[src/rtl/if_fetch_queue_if.sv]
// Fetch-queue port bundle: decode handshake, branch redirect, instruction
// SRAM request/response and debug taps. The fetch stage uses the master
// view; the surrounding pipeline/SRAM uses the slave view.
interface if_fetch_queue_if #(
    parameter int XLEN  = 64,
    parameter int CNT_W = 3
);
    logic                ds_allowin;
    logic [XLEN:0]       br_bus;
    logic                inst_sram_ready;
    logic [31:0]         inst_sram_rdata;
    logic                inst_sram_en;
    logic [XLEN-1:0]     inst_sram_addr;
    logic                fs_to_ds_valid;
    logic [XLEN+31:0]    fs_to_ds_bus;
    logic [CNT_W-1:0]    fq_count;
    logic [XLEN-1:0]     debug_nextpc;
    logic [31:0]         debug_if_inst;

    modport master (
        input  ds_allowin,
        input  br_bus,
        input  inst_sram_ready,
        input  inst_sram_rdata,
        output inst_sram_en,
        output inst_sram_addr,
        output fs_to_ds_valid,
        output fs_to_ds_bus,
        output fq_count,
        output debug_nextpc,
        output debug_if_inst
    );

    modport slave (
        output ds_allowin,
        output br_bus,
        output inst_sram_ready,
        output inst_sram_rdata,
        input  inst_sram_en,
        input  inst_sram_addr,
        input  fs_to_ds_valid,
        input  fs_to_ds_bus,
        input  fq_count,
        input  debug_nextpc,
        input  debug_if_inst
    );
endinterface

[src/rtl/if_fetch_queue.sv]
// Queued instruction-fetch stage. Issues PC-stream requests to a 1-cycle
// latency instruction SRAM, buffers returned instructions in a DEPTH-entry
// FIFO so fetch runs ahead of a stalled decode, and redirects on a taken
// branch with zero bubble by flushing the queue and the in-flight response.
module if_fetch_queue #(
    parameter int              XLEN     = 64,
    parameter int              DEPTH    = 4,
    parameter logic [XLEN-1:0] PC_RESET = XLEN'(64'h0000_0000_8000_0000),
    parameter int              CNT_W    = $clog2(DEPTH + 1)
) (
    input  logic            clk,
    input  logic            resetn,
    if_fetch_queue_if.master bus
);

    localparam int              PTR_W   = $clog2(DEPTH);
    localparam logic [CNT_W:0]  DEPTH_W = (CNT_W + 1)'(DEPTH);

    logic                  br_taken;
    logic [XLEN-1:0]       br_target;

    logic [XLEN-1:0]       fetch_pc;
    logic [XLEN-1:0]       req_pc;
    logic                  inflight;
    logic [CNT_W-1:0]      count;
    logic [PTR_W-1:0]      wr_ptr;
    logic [PTR_W-1:0]      rd_ptr;

    logic [XLEN-1:0]       pc_q   [DEPTH];
    logic [31:0]           inst_q [DEPTH];

    logic [CNT_W:0]        occupancy;
    logic                  issue;
    logic [XLEN-1:0]       fetch_addr;
    logic                  head_valid;
    logic                  accept;
    logic                  pop;
    logic                  write_en;

    assign br_taken  = bus.br_bus[XLEN];
    assign br_target = bus.br_bus[XLEN-1:0];

    // Issue, redirect and handshake decisions for the current cycle.
    // Capacity counts queued entries plus the response still in flight and
    // deliberately ignores a same-cycle pop; a taken branch always issues
    // because it empties the queue in the same cycle.
    always_comb begin
        occupancy  = {1'b0, count} + {{CNT_W{1'b0}}, inflight};
        issue      = resetn & (br_taken | (occupancy < DEPTH_W));
        fetch_addr = br_taken ? br_target : fetch_pc;
        head_valid = (count != '0) & ~br_taken;
        accept     = issue & bus.inst_sram_ready;
        pop        = head_valid & bus.ds_allowin;
        write_en   = inflight & ~br_taken;
    end

    // PC sequencing and in-flight tracking; a stalled SRAM keeps the address
    // stable, while a branch that is not accepted is remembered in fetch_pc.
    always_ff @(posedge clk or negedge resetn) begin
        if (!resetn) begin
            fetch_pc <= PC_RESET;
            req_pc   <= '0;
            inflight <= 1'b0;
        end else begin
            inflight <= accept;
            if (accept) begin
                req_pc   <= fetch_addr;
                fetch_pc <= fetch_addr + XLEN'(4);
            end else if (br_taken) begin
                fetch_pc <= br_target;
            end
        end
    end

    // Occupancy counter; a branch flushes, otherwise write and pop net out.
    always_ff @(posedge clk or negedge resetn) begin
        if (!resetn) begin
            count <= '0;
        end else if (br_taken) begin
            count <= '0;
        end else if (write_en && !pop) begin
            count <= count + CNT_W'(1);
        end else if (pop && !write_en) begin
            count <= count - CNT_W'(1);
        end
    end

    // Queue pointers; power-of-two depth lets them wrap naturally.
    always_ff @(posedge clk or negedge resetn) begin
        if (!resetn) begin
            wr_ptr <= '0;
            rd_ptr <= '0;
        end else if (br_taken) begin
            wr_ptr <= '0;
            rd_ptr <= '0;
        end else begin
            if (write_en) begin
                wr_ptr <= wr_ptr + PTR_W'(1);
            end
            if (pop) begin
                rd_ptr <= rd_ptr + PTR_W'(1);
            end
        end
    end

    // Queue storage, written with the response of last cycle's request.
    always_ff @(posedge clk) begin
        if (write_en) begin
            pc_q[wr_ptr]   <= req_pc;
            inst_q[wr_ptr] <= bus.inst_sram_rdata;
        end
    end

    assign bus.inst_sram_en   = issue;
    assign bus.inst_sram_addr = fetch_addr;
    assign bus.debug_nextpc   = fetch_addr;
    assign bus.fs_to_ds_valid = head_valid;
    assign bus.fs_to_ds_bus   = {pc_q[rd_ptr], inst_q[rd_ptr]};
    assign bus.debug_if_inst  = inst_q[rd_ptr];
    assign bus.fq_count       = count;

endmodule
[src/flat_wrapper.sv]
// flat-port wrapper written by rule: the top's interface ports become plain ports
module if_fetch_queue_flat 
#(
    parameter int              XLEN     = 64,
    parameter int              DEPTH    = 4,
    parameter logic [XLEN-1:0] PC_RESET = XLEN'(64'h0000_0000_8000_0000),
    parameter int              CNT_W    = $clog2(DEPTH + 1)
)
  (clk, resetn, bus_ds_allowin, bus_br_bus, bus_inst_sram_ready, bus_inst_sram_rdata, bus_inst_sram_en, bus_inst_sram_addr, bus_fs_to_ds_valid, bus_fs_to_ds_bus, bus_fq_count, bus_debug_nextpc, bus_debug_if_inst);
  if_fetch_queue_if #(.XLEN(XLEN), .CNT_W(CNT_W)) bus_i ();
  input  logic clk;
  input  logic resetn;
  input wire logic [$bits(bus_i.ds_allowin)-1:0] bus_ds_allowin;
  input wire logic [$bits(bus_i.br_bus)-1:0] bus_br_bus;
  input wire logic [$bits(bus_i.inst_sram_ready)-1:0] bus_inst_sram_ready;
  input wire logic [$bits(bus_i.inst_sram_rdata)-1:0] bus_inst_sram_rdata;
  output wire logic [$bits(bus_i.inst_sram_en)-1:0] bus_inst_sram_en;
  output wire logic [$bits(bus_i.inst_sram_addr)-1:0] bus_inst_sram_addr;
  output wire logic [$bits(bus_i.fs_to_ds_valid)-1:0] bus_fs_to_ds_valid;
  output wire logic [$bits(bus_i.fs_to_ds_bus)-1:0] bus_fs_to_ds_bus;
  output wire logic [$bits(bus_i.fq_count)-1:0] bus_fq_count;
  output wire logic [$bits(bus_i.debug_nextpc)-1:0] bus_debug_nextpc;
  output wire logic [$bits(bus_i.debug_if_inst)-1:0] bus_debug_if_inst;
  assign bus_i.ds_allowin = bus_ds_allowin;
  assign bus_i.br_bus = bus_br_bus;
  assign bus_i.inst_sram_ready = bus_inst_sram_ready;
  assign bus_i.inst_sram_rdata = bus_inst_sram_rdata;
  assign bus_inst_sram_en = bus_i.inst_sram_en;
  assign bus_inst_sram_addr = bus_i.inst_sram_addr;
  assign bus_fs_to_ds_valid = bus_i.fs_to_ds_valid;
  assign bus_fs_to_ds_bus = bus_i.fs_to_ds_bus;
  assign bus_fq_count = bus_i.fq_count;
  assign bus_debug_nextpc = bus_i.debug_nextpc;
  assign bus_debug_if_inst = bus_i.debug_if_inst;
  if_fetch_queue #(.XLEN(XLEN), .DEPTH(DEPTH), .PC_RESET(PC_RESET), .CNT_W(CNT_W)) u_core (.clk(clk), .resetn(resetn), .bus(bus_i));
endmodule
[config.mk]
export PLATFORM = asap7
export DESIGN_NAME = if_fetch_queue_flat
export DESIGN_NICKNAME = d
export VERILOG_FILES = /design/src/rtl/if_fetch_queue_if.sv /design/src/rtl/if_fetch_queue.sv /design/src/flat_wrapper.sv
export SDC_FILE = /design/constraint.sdc
export NUM_CORES = 1
export LEC_CHECK = 0
export CAP_MARGIN = 25
export CORE_UTILIZATION = 55
export CORNER = WC
export DETAILED_ROUTE_END_ITERATION = 16
export DONT_BUFFER_PORTS = 1
export MAX_ROUTING_LAYER = M5
export PLACE_DENSITY = 0.75
export SLEW_MARGIN = 25
export SYNTH_ARGS = -nofsm -noshare
export SYNTH_HDL_FRONTEND = slang
export SYNTH_SLANG_ARGS = --single-unit
[constraint.sdc]
# times in ps, capacitances in fF
create_clock -name clk -period 1226 [get_ports clk]
set_clock_uncertainty 20 [all_clocks]
set_input_delay 245.2 -clock clk [delete_from_list [all_inputs] [get_ports clk]]
set_output_delay 245.2 -clock clk [all_outputs]
set_load 5 [all_outputs]
# After elaboration in Yosys (flattened, before gate mapping)
# Memory sizes are Yosys's and may differ from the RTL's.
# Cells that the tools add are included.
# totals
word_cells,41
inputBits,101
register_bits,136
out_inout_bits,261
memories,2
mem_bits_rw,384
# mem_list
memory,words,width,read_ports,rd_clocked_by_memory_dff,wr,line_no,source
u_core.pc_q,4,64,1,0,1,if_fetch_queue.sv:29,logic [XLEN-1:0] pc_q [DEPTH];
u_core.inst_q,4,32,1,0,1,if_fetch_queue.sv:30,logic [31:0] inst_q [DEPTH];
# op_classes
n_addsub,6
magnitude_cmp,1
muxes,11
n_bitwise,7
reduce_logical,8
# op_table
op,n
2-to-1 mux 64 bit,2
"adder 64 x 3 -> 64 bit, second input constant",1
2-to-1 mux 3 bit,3
2-to-1 mux 2 bit,4
nonzero test 3 bit,2
bitwise AND 1 bit,5
"adder 2 x 1 -> 2 bit, second input constant",2
adder 3 x 1 -> 4 bit,1
"< comparator 4 x 3 -> 1 bit, second input constant",1
nonzero test 2 bit,2
"adder 3 x 1 -> 3 bit, second input constant",1
"subtractor 3 x 1 -> 3 bit, second input constant",1
logical AND 1 bit,2
logical NOT 1 bit,2
2-to-1 mux 1 bit,2
inverter 1 bit,1
bitwise OR 1 bit,1

# Depth between registers and ports, before layout
# Gate-level depths: netlist of run 1.
# depth
word_depth,7
ltp_mapped,13
ltp_nobuf,9

# Worst setup path after synthesis of run 1
# Ideal clock, no wire load.
# synth_timing
path_type,input port to output port
from,in bus_br_bus[64]
to,out bus_inst_sram_addr[32]
t_arrival_ps,697.3
path_slack_ps,263.5
n_path_buf,8
path_stages,10
required_time_ps,960.8
cell_sequence,INVx1 -> BUFx2 -> BUFx2 -> BUFx3 -> BUFx2 -> BUFx2 -> BUFx2 -> OA21x2 -> BUFx2 -> BUFx2
# synth_via
elab_chain_cells,1
# synth_rtl
element,line_no,source
from (decl),flat_wrapper.sv:14,input wire logic [$bits(bus_i.br_bus)-1:0] bus_br_bus;
2-to-1 mux 64 bit,if_fetch_queue.sv:50,fetch_addr = br_taken ? br_target : fetch_pc;
to (decl),flat_wrapper.sv:18,output wire logic [$bits(bus_i.inst_sram_addr)-1:0] bus_inst_sram_addr;
# Every way passes these cells.

# Worst setup path in the final report of run 1
# layout_timing
from,reg u_core.inflight
to,reg u_core.fetch_pc[60]
# layout_via
elab_chain_cells,6
# layout_rtl
element,line_no,source
from (decl),if_fetch_queue.sv:24,logic inflight;
from (signal assigned),if_fetch_queue.sv:65,inflight <= accept;
adder 3 x 1 -> 4 bit,if_fetch_queue.sv:48,"occupancy = {1'b0, count} + {{CNT_W{1'b0}}, inflight};"
< comparator 4 x 3 -> 1 bit,if_fetch_queue.sv:49,issue = resetn & (br_taken | (occupancy < DEPTH_W));
bitwise OR 1 bit,if_fetch_queue.sv:49,
bitwise AND 1 bit,if_fetch_queue.sv:49,
net bus_inst_sram_en,flat_wrapper.sv:17,output wire logic [$bits(bus_i.inst_sram_en)-1:0] bus_inst_sram_en;
bitwise AND 1 bit,if_fetch_queue.sv:52,accept = issue & bus.inst_sram_ready;
2-to-1 mux 64 bit,if_fetch_queue.sv:66,if (accept) begin
to (signal assigned),if_fetch_queue.sv:68,fetch_pc <= fetch_addr + XLEN'(4);
to (signal assigned),if_fetch_queue.sv:70,fetch_pc <= br_target;
to (decl),if_fetch_queue.sv:22,logic [XLEN-1:0] fetch_pc;
# The timed path passes the listed nets, and every way through them passes these cells.
# A chain may end at the register's enable or synchronous reset.

==> results.json, run 1 <==
{
  "io_buffers": 0,
  "post_drt_wl_per_cell_um": 2.68,
  "cts_made_buffers": 29,
  "synth_ff_type": "DFFHQNx1",
  "cp_slowest_cell": "DFFASRHQNx1",
  "maxSlewViolCount": 0,
  "netlist_area_um2": 373,
  "clk_latency_ps": 146,
  "slowest_delay_ps": 157,
  "dpl_cell_area_um2": 365,
  "final.period_utilization_pct": 76.3,
  "wl_um": 8130,
  "synth_top_cells_by_area": "DFFHQNx1 30%, DFFASRHQNx1 14%, AO21x1 9.2%",
  "gp_congestion": 0.616,
  "grt_usage_pct": 15.6,
  "path_max_fanout": 48,
  "critPathLaunch": "u_core.inflight",
  "grt_pass1_vias": 21300,
  "drt-initial-drc-count": 610,
  "crit_required_ps": 1308,
  "nNetsFinal": 2869,
  "status": "complete, no violations",
  "area_growth_pct": 2.32,
  "yosysMostFrequentCell": "AO21x1",
  "ys_types": 33,
  "power.density_nw_per_um2": 3030,
  "die_area_um2": 786,
  "async_flop_share_pct": 26.2,
  "antennaDiodeCount": 0,
  "ir_drop_v": 0.00144,
  "synth.avg_cell_area_um2": 0.129,
  "min_path_type": "primary input to asynchronous set/reset pin",
  "netlist.area_leader.share_pct": 30.0,
  "dieWidth_um": 28.0,
  "max_freq_ghz": 1.07,
  "fin_setup_tns_ps": 0,
  "finalSetupViolations": 0,
  "rsz0062_at_grt": "false",
  "worst_pin_slew_ps": 243,
  "drt-vias-per-instance": 7.89,
  "cp.arrival_ps": 1017,
  "worstReg2RegEnd": "u_core.fetch_pc[60]",
  "drive_gt1_share_pct": 24.1,
  "crit_type": "flop to flop",
  "grt_max_degree": 138,
  "cts_tree": "built",
  "worstReg2RegStart": "u_core.inflight",
  "grt_overflow_total": 0,
  "crit_top_cell": "AND4x1",
  "slew_headroom_pct": 24.1,
  "fin_crit_ps": 935,
  "final_hold_viol_count": 0,
  "grt_pass1_wl_um": 12100,
  "worstSetupEndpoint": "u_core.fetch_pc[60]",
  "io_pins": 362,
  "r2r_cells": 9,
  "die_h_um": 28.0,
  "cts_resized": 0,
  "cts_setup_buffers": 0,
  "ctsHoldBuffers": 0,
  "rows": 96,
  "synth_top_area_cell": "DFFHQNx1",
  "dpl.hpwl_um": 5500,
  "drc_errors": 0,
  "max_cap_viol_count": 0,
  "whs_ps": 49.0,
  "start_util_pct": 55.4,
  "cts_max_path_buffers": 3,
  "cts_max_level": 1,
  "yosys_warnings": 1,
  "total_leakage_power_nw": 4510,
  "synth_cells": 2889,
  "ant_nets": 0,
  "drt-pass1-iter-count": 4,
  "synthTopCellsByCount": "392 x AO21x1, 384 x DFFHQNx1, 333 x BUFx2, 312 x NAND2x1, 244 x NOR2x1",
  "r2r_slack_ps": 291,
  "worst_setup_path_start_kind": "flop",
  "dr_total_vias": 23900,
  "coreArea_um2": 673,
  "clock-sinks": 520,
  "end_kind": "flop",
  "critical_path.cell_chain": "OA31x2 > OA21x2 > NAND2x2 > INVx5 > AND4x1 > AND4x1 > AND3x1 > AND5x1 > XOR2x1",
  "postLayoutCellArea_um2": 382,
  "synth_seq_cells": 520,
  "clockRootBuffer": "BUFx8",
  "seq_area_frac_synth_pct": 43.8,
  "clkTransAtPathRegs_ps": 24
}
-- logic make-up (layout without fill, tap and decap cells) --
family,after synthesis,count (layout),share of synthesized area [%]
buffers and inverters,566,331,9.41
and+or+nand+nor,903,903,21.6
other,1,136,0.0117
AOI/OAI and AO/OA,832,832,22.3
xor gates and xnor gates,67,67,2.88
DFF,520,520,43.8
-- final cells by class --
cell class	count	area, um^2
flip-flops and latches	520	164
clock inverters	9	1.56
well taps	241	7.03
multi-input cells	1802	174
clock buffers	43	10.5
tie cells	136	5.95
inverters	225	9.99
repair buffers	54	8.73
fillers	3359	292
-- report_power, final --
group | leakage, nW | switching, mW | total, mW | internal (mW)
Clock | 238 | 0.138 | 0.281 | 0.143
Combinational | 2750 | 0.184 | 0.311 | 0.125
Sequential | 1520 | 0.0593 | 0.564 | 0.503
Total | 4510 | 0.381 | 1.16 | 0.771
-- registers in the layout (all words and copies together) (netlist names) --
name / flops
u_core.bus.fq_count: 3
u_core.fetch_pc: 64
u_core.inflight: 1
u_core.inst_q: 128
u_core.pc_q: 256
u_core.rd_ptr: 2
u_core.req_pc: 64
u_core.wr_ptr: 2
-- layer usage --
metal	wire length [um]	track usage (%)	vias to the layer above
M1	-	-	8910
M2	2900	27.6	13100
M3	3870	24.3	1665
M4	1160	5.07	260
M5	192	1.83	0
M6	0	-	0
M7	0	-	-
-- cells in the final DEF (no fill, tap or decap), drive strengths merged, types with 127 or more instances in the layout --
cell type / count
AO21: 392
DFFHQN: 384
NAND2: 313
NOR2: 244
INV: 231
AND2: 190
OA21: 188
DFFASRHQN: 136
TIEHI: 136
AOI21: 127
-- worst min-delay path by stage --
stage / from / end / slack [ps] / depth (start not counted)
after floorplan: u_core.pc_q[1][10] / u_core.pc_q[1][10] / 57 / 1
after global placement: u_core.pc_q[1][25] / u_core.pc_q[1][25] / 58 / 1
after detailed placement: u_core.pc_q[1][54] / u_core.pc_q[1][54] / 59 / 1
after CTS: resetn / u_core.fetch_pc[42] / 42 / 0
after global routing: resetn / u_core.fetch_pc[42] / 40 / 0
final: resetn / u_core.fetch_pc[42] / 49 / 0
-- through the flow --
step           util [%]  std cells  worst slack, ps  total power [mW]
2_1_floorplan         -       3024              264             0.864
3_3_place_gp       54.0       2955              265             0.878
3_5_place_dp       54.3       2961              270             0.884
4_1_cts            56.1       3013              307              1.16
5_1_grt            56.7       3030              271              1.19
6_report           56.7       3030              291              1.16
-- critical path: cells and delay by family, from the launching register on --
family                    cells  cell delay [ps]
and+or+nand+nor               5              424
DFF                           1              157
AOI/OAI and AO/OA             2              148
buffers and inverters         1               95
xor gates and xnor gates      1               36
Note: power is estimated with default switching activity, not from simulation.
==> inputs of run 2 (changes only) <==
- clock period: 1226 -> 920 ps (I/O delays scaled with it)
==> run 2 against run 1 <==
Against the previous run: sequential power grew 33%; worst hold slack worse by 43 ps; cell area up 0.55%; clock-buffer cell count is 3 lower; final cell count up 0.73%; first-iteration DRC count decreased by 10%; critical path depth shrank 4; combinational power increased by 35%; non-clock buffer count up 20; worst setup slack worse by 220 ps; die area is the same; critical endpoint is now bus_fs_to_ds_bus[70]; highest routed layer unchanged.
==> results.json, run 2 (same netlist as run 1, synthesis figures left out) <==
{
  "clk_latency_ps": 151,
  "ctsHoldBuffers": 1,
  "r2r_cells": 10,
  "final.period_utilization_pct": 91.8,
  "comb_power_share_pct": 27.0,
  "clock-sinks": 520,
  "drt-pass1-iter-count": 4,
  "path_max_fanout": 43,
  "io_buffers": 0,
  "nNetsFinal": 2889,
  "worst_setup_path_start_kind": "flop",
  "total_leakage_power_nw": 4550,
  "end_kind": "output port",
  "r2r_slack_ps": 167,
  "clkTransAtPathRegs_ps": 26,
  "cp.arrival_ps": 641,
  "critical_path.cell_chain": "BUFx6f > BUFx5 > NAND2x1 > OA211x2 > AO21x1",
  "final_hold_viol_count": 0,
  "slowest_delay_ps": 171,
  "grt_usage_pct": 15.9,
  "clockRootBuffer": "BUFx8",
  "cp_slowest_cell": "DFFASRHQNx1",
  "grt_overflow_total": 0,
  "path_delay_family": "flip-flops",
  "worstReg2RegStart": "u_core.inflight",
  "slew_headroom_pct": 27.9,
  "power.density_nw_per_um2": 4050,
  "post_drt_wl_per_cell_um": 2.70,
  "p_int_mw": 1.04,
  "power_mw": 1.55,
  "dieWidth_um": 28.0,
  "crit_type": "flop to output port",
  "grt_pass1_wl_um": 12300,
  "status": "complete, no violations",
  "cts_setup_buffers": 0,
  "coreArea_um2": 673,
  "drt-vias-per-instance": 7.90,
  "min_path_type": "primary input to asynchronous set/reset pin",
  "cp_num_buf_inv": 2,
  "critPathLaunch": "u_core.rd_ptr[1]",
  "gp_congestion": 0.619,
  "rsz0062_at_grt": "false",
  "grt_pass1_vias": 21600,
  "fill_cells": 3291,
  "cts_max_path_buffers": 3,
  "crit_required_ps": 716,
  "worst_pin_slew_ps": 231,
  "io_pins": 362,
  "ant_nets": 0,
  "cts_max_level": 1,
  "finalSetupViolations": 0,
  "wl_um": 8230,
  "worstSetupEndpoint": "bus_fs_to_ds_bus[70]",
  "clockPowerShare_pct": 24.8,
  "grt_max_degree": 137,
  "drc_errors": 0,
  "fin_setup_tns_ps": 0,
  "final_common_cell": "AO21x1",
  "start_util_pct": 55.4,
  "drt-initial-drc-count": 546,
  "seq_power_share_pct": 48.2,
  "area_growth_pct": 2.88,
  "top_register": "u_core.pc_q",
  "die_h_um": 28.0,
  "rows": 96,
  "dpl.hpwl_um": 5570,
  "reg_top3": "u_core.pc_q: 256 flops, u_core.inst_q: 128 flops",
  "worstSetupPathDepth": 5,
  "drive_gt1_share_pct": 24.7,
  "antennaDiodeCount": 0,
  "fin_crit_ps": 845,
  "switchingPower_mw": 0.514,
  "cts_made_buffers": 29,
  "maxSlewViolCount": 0,
  "worstReg2RegEnd": "u_core.fetch_pc[60]",
  "ir_drop_v": 0.00233,
  "p_sw_share_pct": 33.1,
  "cts_tree": "built",
  "max_freq_ghz": 1.18,
  "largest_reg_flops": 256,
  "final_cell_mix": "392 x AO21x1, 384 x DFFHQNx1, 312 x NAND2x1",
  "die_area_um2": 786,
  "max_cap_viol_count": 0,
  "dr_total_vias": 24100
}
## run 2: cell count changes in the layout (fill, tap and decap cells not counted), moves of 2 or more
cell,previous run,this run
BUFx8,4,7
INVx5,2,4
BUFx16f,37,34
BUFx6f,8,15
BUFx5,10,8
CKINVDCx6p67,2,0
INVx3,2,6
BUFx3,4,12
BUFx10,5,7
## run 2: layer usage
metal	up-vias	GRT usage (%)	part of all wire, %	wire length (um)
M1	8953	-	-	-
M2	13300	28.1	36	2970
M3	1627	25.0	49	3990
M4	246	4.78	13	1090
M5	0	1.77	2.2	183
M6	0	-	0	0
M7	-	-	0	0
## run 2: power groups by stage
stage                     sequential (mW)  clock, mW  combinational, mW
after floorplan                     0.755          0              0.395
after global placement              0.764          0              0.406
after detailed placement            0.766          0              0.412
after CTS                           0.750      0.387              0.416
after global routing                0.756      0.404              0.438
final                               0.750      0.386              0.419
## run 2: final cells by class
class	instances	area (um^2)	share of cell area (%)
Clock buffer	40	10.6	2.77
Tap cell	241	7.03	1.83
Timing Repair Buffer	74	10.8	2.81
Tie cell	136	5.95	1.55
Inverter	225	9.99	2.60
Multi-Input combinational cell	1802	174	45.4
Sequential cell	520	164	42.6
Clock inverter	14	1.53	0.399
## run 2: metrics by stage
step | hold WS [ps] | cells | util, % | instance area [um^2] | worst slack (ps)
6_report | 6.48 | 3052 | 57.0 | 384 | 75.5
3_5_place_dp | 59.3 | 2975 | 54.4 | 366 | 150
5_1_grt | 2.98 | 3052 | 57.0 | 384 | 50.5
3_3_place_gp | 58.3 | 2967 | 54.2 | 365 | 149
2_1_floorplan | 56.7 | 3024 | - | 379 | 79.9
4_1_cts | 14.3 | 3030 | 56.3 | 379 | 71.7
## run 2: worst min-delay path by stage
stage	start	end	cells past startpoint
after floorplan	u_core.pc_q[1][10]	u_core.pc_q[1][10]	1
after global placement	u_core.pc_q[1][39]	u_core.pc_q[1][39]	1
after detailed placement	u_core.pc_q[1][3]	u_core.pc_q[1][3]	1
after CTS	bus_inst_sram_rdata[18]	u_core.inst_q[2][18]	1
after global routing	resetn	u_core.fetch_pc[46]	1
final	resetn	u_core.fetch_pc[46]	1
==> inputs of run 3 (changes only) <==
- CORE_UTILIZATION: 55 -> 33
- PLACE_DENSITY: 0.75 -> 0.51
==> run 3 against run 2 <==
Against the previous run: fmax fell by 1.7%; wire length rose by 11%; clock-buffer cell count rose by 6; core utilization fell by 22 points; sequential power barely moved; sequential share of layout area fell by 0.58 points; final cell count rose by 2.8%; flip-flop and latch count did not move; via count fell by 0.95%; non-clock buffer count rose by 12; cell area rose by 1.4%; clock power rose by 16%.
==> results.json, run 3 (same netlist as run 1, synthesis figures left out) <==
{
  "cp.arrival_ps": 655,
  "fin_crit_ps": 859,
  "top_register": "u_core.pc_q",
  "path_max_fanout": 65,
  "gp_congestion": 0.588,
  "clockPowerShare_pct": 27.3,
  "die_area_um2": 1270,
  "final.period_utilization_pct": 93.4,
  "ant_nets": 0,
  "dr_total_vias": 23900,
  "cts_setup_buffers": 0,
  "min_to": "u_core.inst_q[1][9]",
  "maxSlewViolCount": 0,
  "clock-sinks": 520,
  "area_growth_pct": 4.31,
  "layout_setup_ws_ps": 61.2,
  "wl_m3_um": 4150,
  "crit_required_ps": 716,
  "grt_usage_pct": 11.0,
  "drt-vias-per-instance": 7.62,
  "dieWidth_um": 35.6,
  "cts_max_level": 1,
  "dpl.hpwl_um": 6200,
  "wl_um": 9120,
  "finalSetupViolations": 0,
  "final_cell_mix": "391 x AO21x1, 384 x DFFHQNx1, 312 x NAND2x1",
  "slew_headroom_pct": 30.4,
  "ctsHoldBuffers": 1,
  "io_buffers": 0,
  "dpl_cell_area_um2": 371,
  "final_common_cell": "AO21x1",
  "max_cap_viol_count": 0,
  "worst_setup_path_start_kind": "flop",
  "grt_pass1_vias": 21600,
  "total_leakage_power_nw": 4600,
  "coreArea_um2": 1120,
  "r2r_cells": 9,
  "drt-initial-drc-count": 501,
  "largest_reg_flops": 256,
  "post-route-util_pct": 34.6,
  "reg_top3": "u_core.pc_q: 256 flops, u_core.inst_q: 128 flops",
  "p_int_mw": 1.11,
  "crit_type": "flop to output port",
  "clockRootBuffer": "BUFx8",
  "fin_setup_tns_ps": 0,
  "comb_power_share_pct": 26.8,
  "fill_cells": 5142,
  "drt-m2-wl_um": 3760,
  "rsz0062_at_grt": "false",
  "nNetsFinal": 2903,
  "rows": 124,
  "min_path_cells": 1,
  "place_ws_ps": 99.4,
  "status": "complete, no violations",
  "seq_power_share_pct": 45.9,
  "clkTransAtPathRegs_ps": 25,
  "power.density_nw_per_um2": 4200,
  "dr_wl_m4_um": 1000,
  "r2r_slack_ps": 144,
  "cts_max_path_buffers": 3,
  "max_freq_ghz": 1.16,
  "ir_drop_v": 0.00144,
  "die_h_um": 35.6,
  "start_util_pct": 33.2,
  "worstReg2RegEnd": "u_core.fetch_pc[60]",
  "cts_made_buffers": 31,
  "worst_pin_slew_ps": 223,
  "grt_overflow_total": 0,
  "postLayoutCellArea_um2": 389,
  "io_pins": 362,
  "clk_latency_ps": 152,
  "final_hold_viol_count": 0,
  "drc_errors": 0,
  "post_drt_wl_per_cell_um": 2.91,
  "hold_start": "bus_inst_sram_rdata[9]",
  "min_path_type": "primary input to flop",
  "p_sw_share_pct": 32.0,
  "grt_pass1_wl_um": 13300,
  "antennaDiodeCount": 0,
  "drt-pass1-iter-count": 4,
  "end_kind": "output port",
  "cts_tree": "built",
  "switchingPower_mw": 0.524,
  "grt_max_degree": 137,
  "whs_ps": 17.1,
  "drive_gt1_share_pct": 25.1,
  "worstReg2RegStart": "u_core.bus.fq_count[0]"
}
-- run 3: cell types whose count changed in the layout (fill, tap and decap cells not counted), sizes merged --
cell,delta
CKINVDC,-1
INV,-2
BUF,+18
-- run 3: metal layers --
| layer | global-route usage [%] | vias up | share of wire, % |
|---|---|---|---|
| M7 | - | - | 0 |
| M6 | - | 0 | 0 |
| M5 | 1.28 | 0 | 2.3 |
| M4 | 3.66 | 248 | 11 |
| M3 | 16.4 | 1299 | 46 |
| M2 | 19.9 | 13400 | 41 |
| M1 | - | 8983 | - |
-- run 3: worst max-delay path by stage --
stage,from,to,cells after the start
finish,u_core.rd_ptr[1],bus_fs_to_ds_bus[84],5
global route,u_core.rd_ptr[0],bus_fs_to_ds_bus[1],3
CTS,u_core.rd_ptr[0],bus_fs_to_ds_bus[1],3
detailed placement,resetn,u_core.fetch_pc[60],8
global placement,resetn,u_core.fetch_pc[60],8
floorplan,bus_br_bus[64],bus_inst_sram_addr[32],10
-- run 3: stage by stage --
stage | total power, mW | std cells
6_report | 1.64 | 3137
5_1_grt | 1.69 | 3137
4_1_cts | 1.65 | 3126
3_5_place_dp | 1.20 | 3068
3_3_place_gp | 1.20 | 3066
2_1_floorplan | 1.15 | 3024
-- run 3: critical path: stages (launching register included) --
cell	delay (ps)
DFFASRHQNx1	128
BUFx5	83
BUFx5	112
NAND2x1	27
OA211x2	58
AO21x1	69
-- run 3: power by group through the flow --
stage	combinational [mW]	sequential (mW)	clock, mW
finish	0.438	0.751	0.446
global route	0.462	0.757	0.470
CTS	0.442	0.752	0.454
detailed placement	0.437	0.767	0
global placement	0.433	0.765	0
floorplan	0.395	0.755	0
-- run 3: cell type report --
type	count	area (um^2)	area share [%]
clock buffer	46	13.6	3.51
clock inverter	11	0.846	0.217
inverter	225	9.99	2.57
multi-input combinational	1802	174	44.8
sequential	520	164	42.0
tap	311	9.07	2.33
tie	136	5.95	1.53
timing repair buffer	86	11.7	3.01
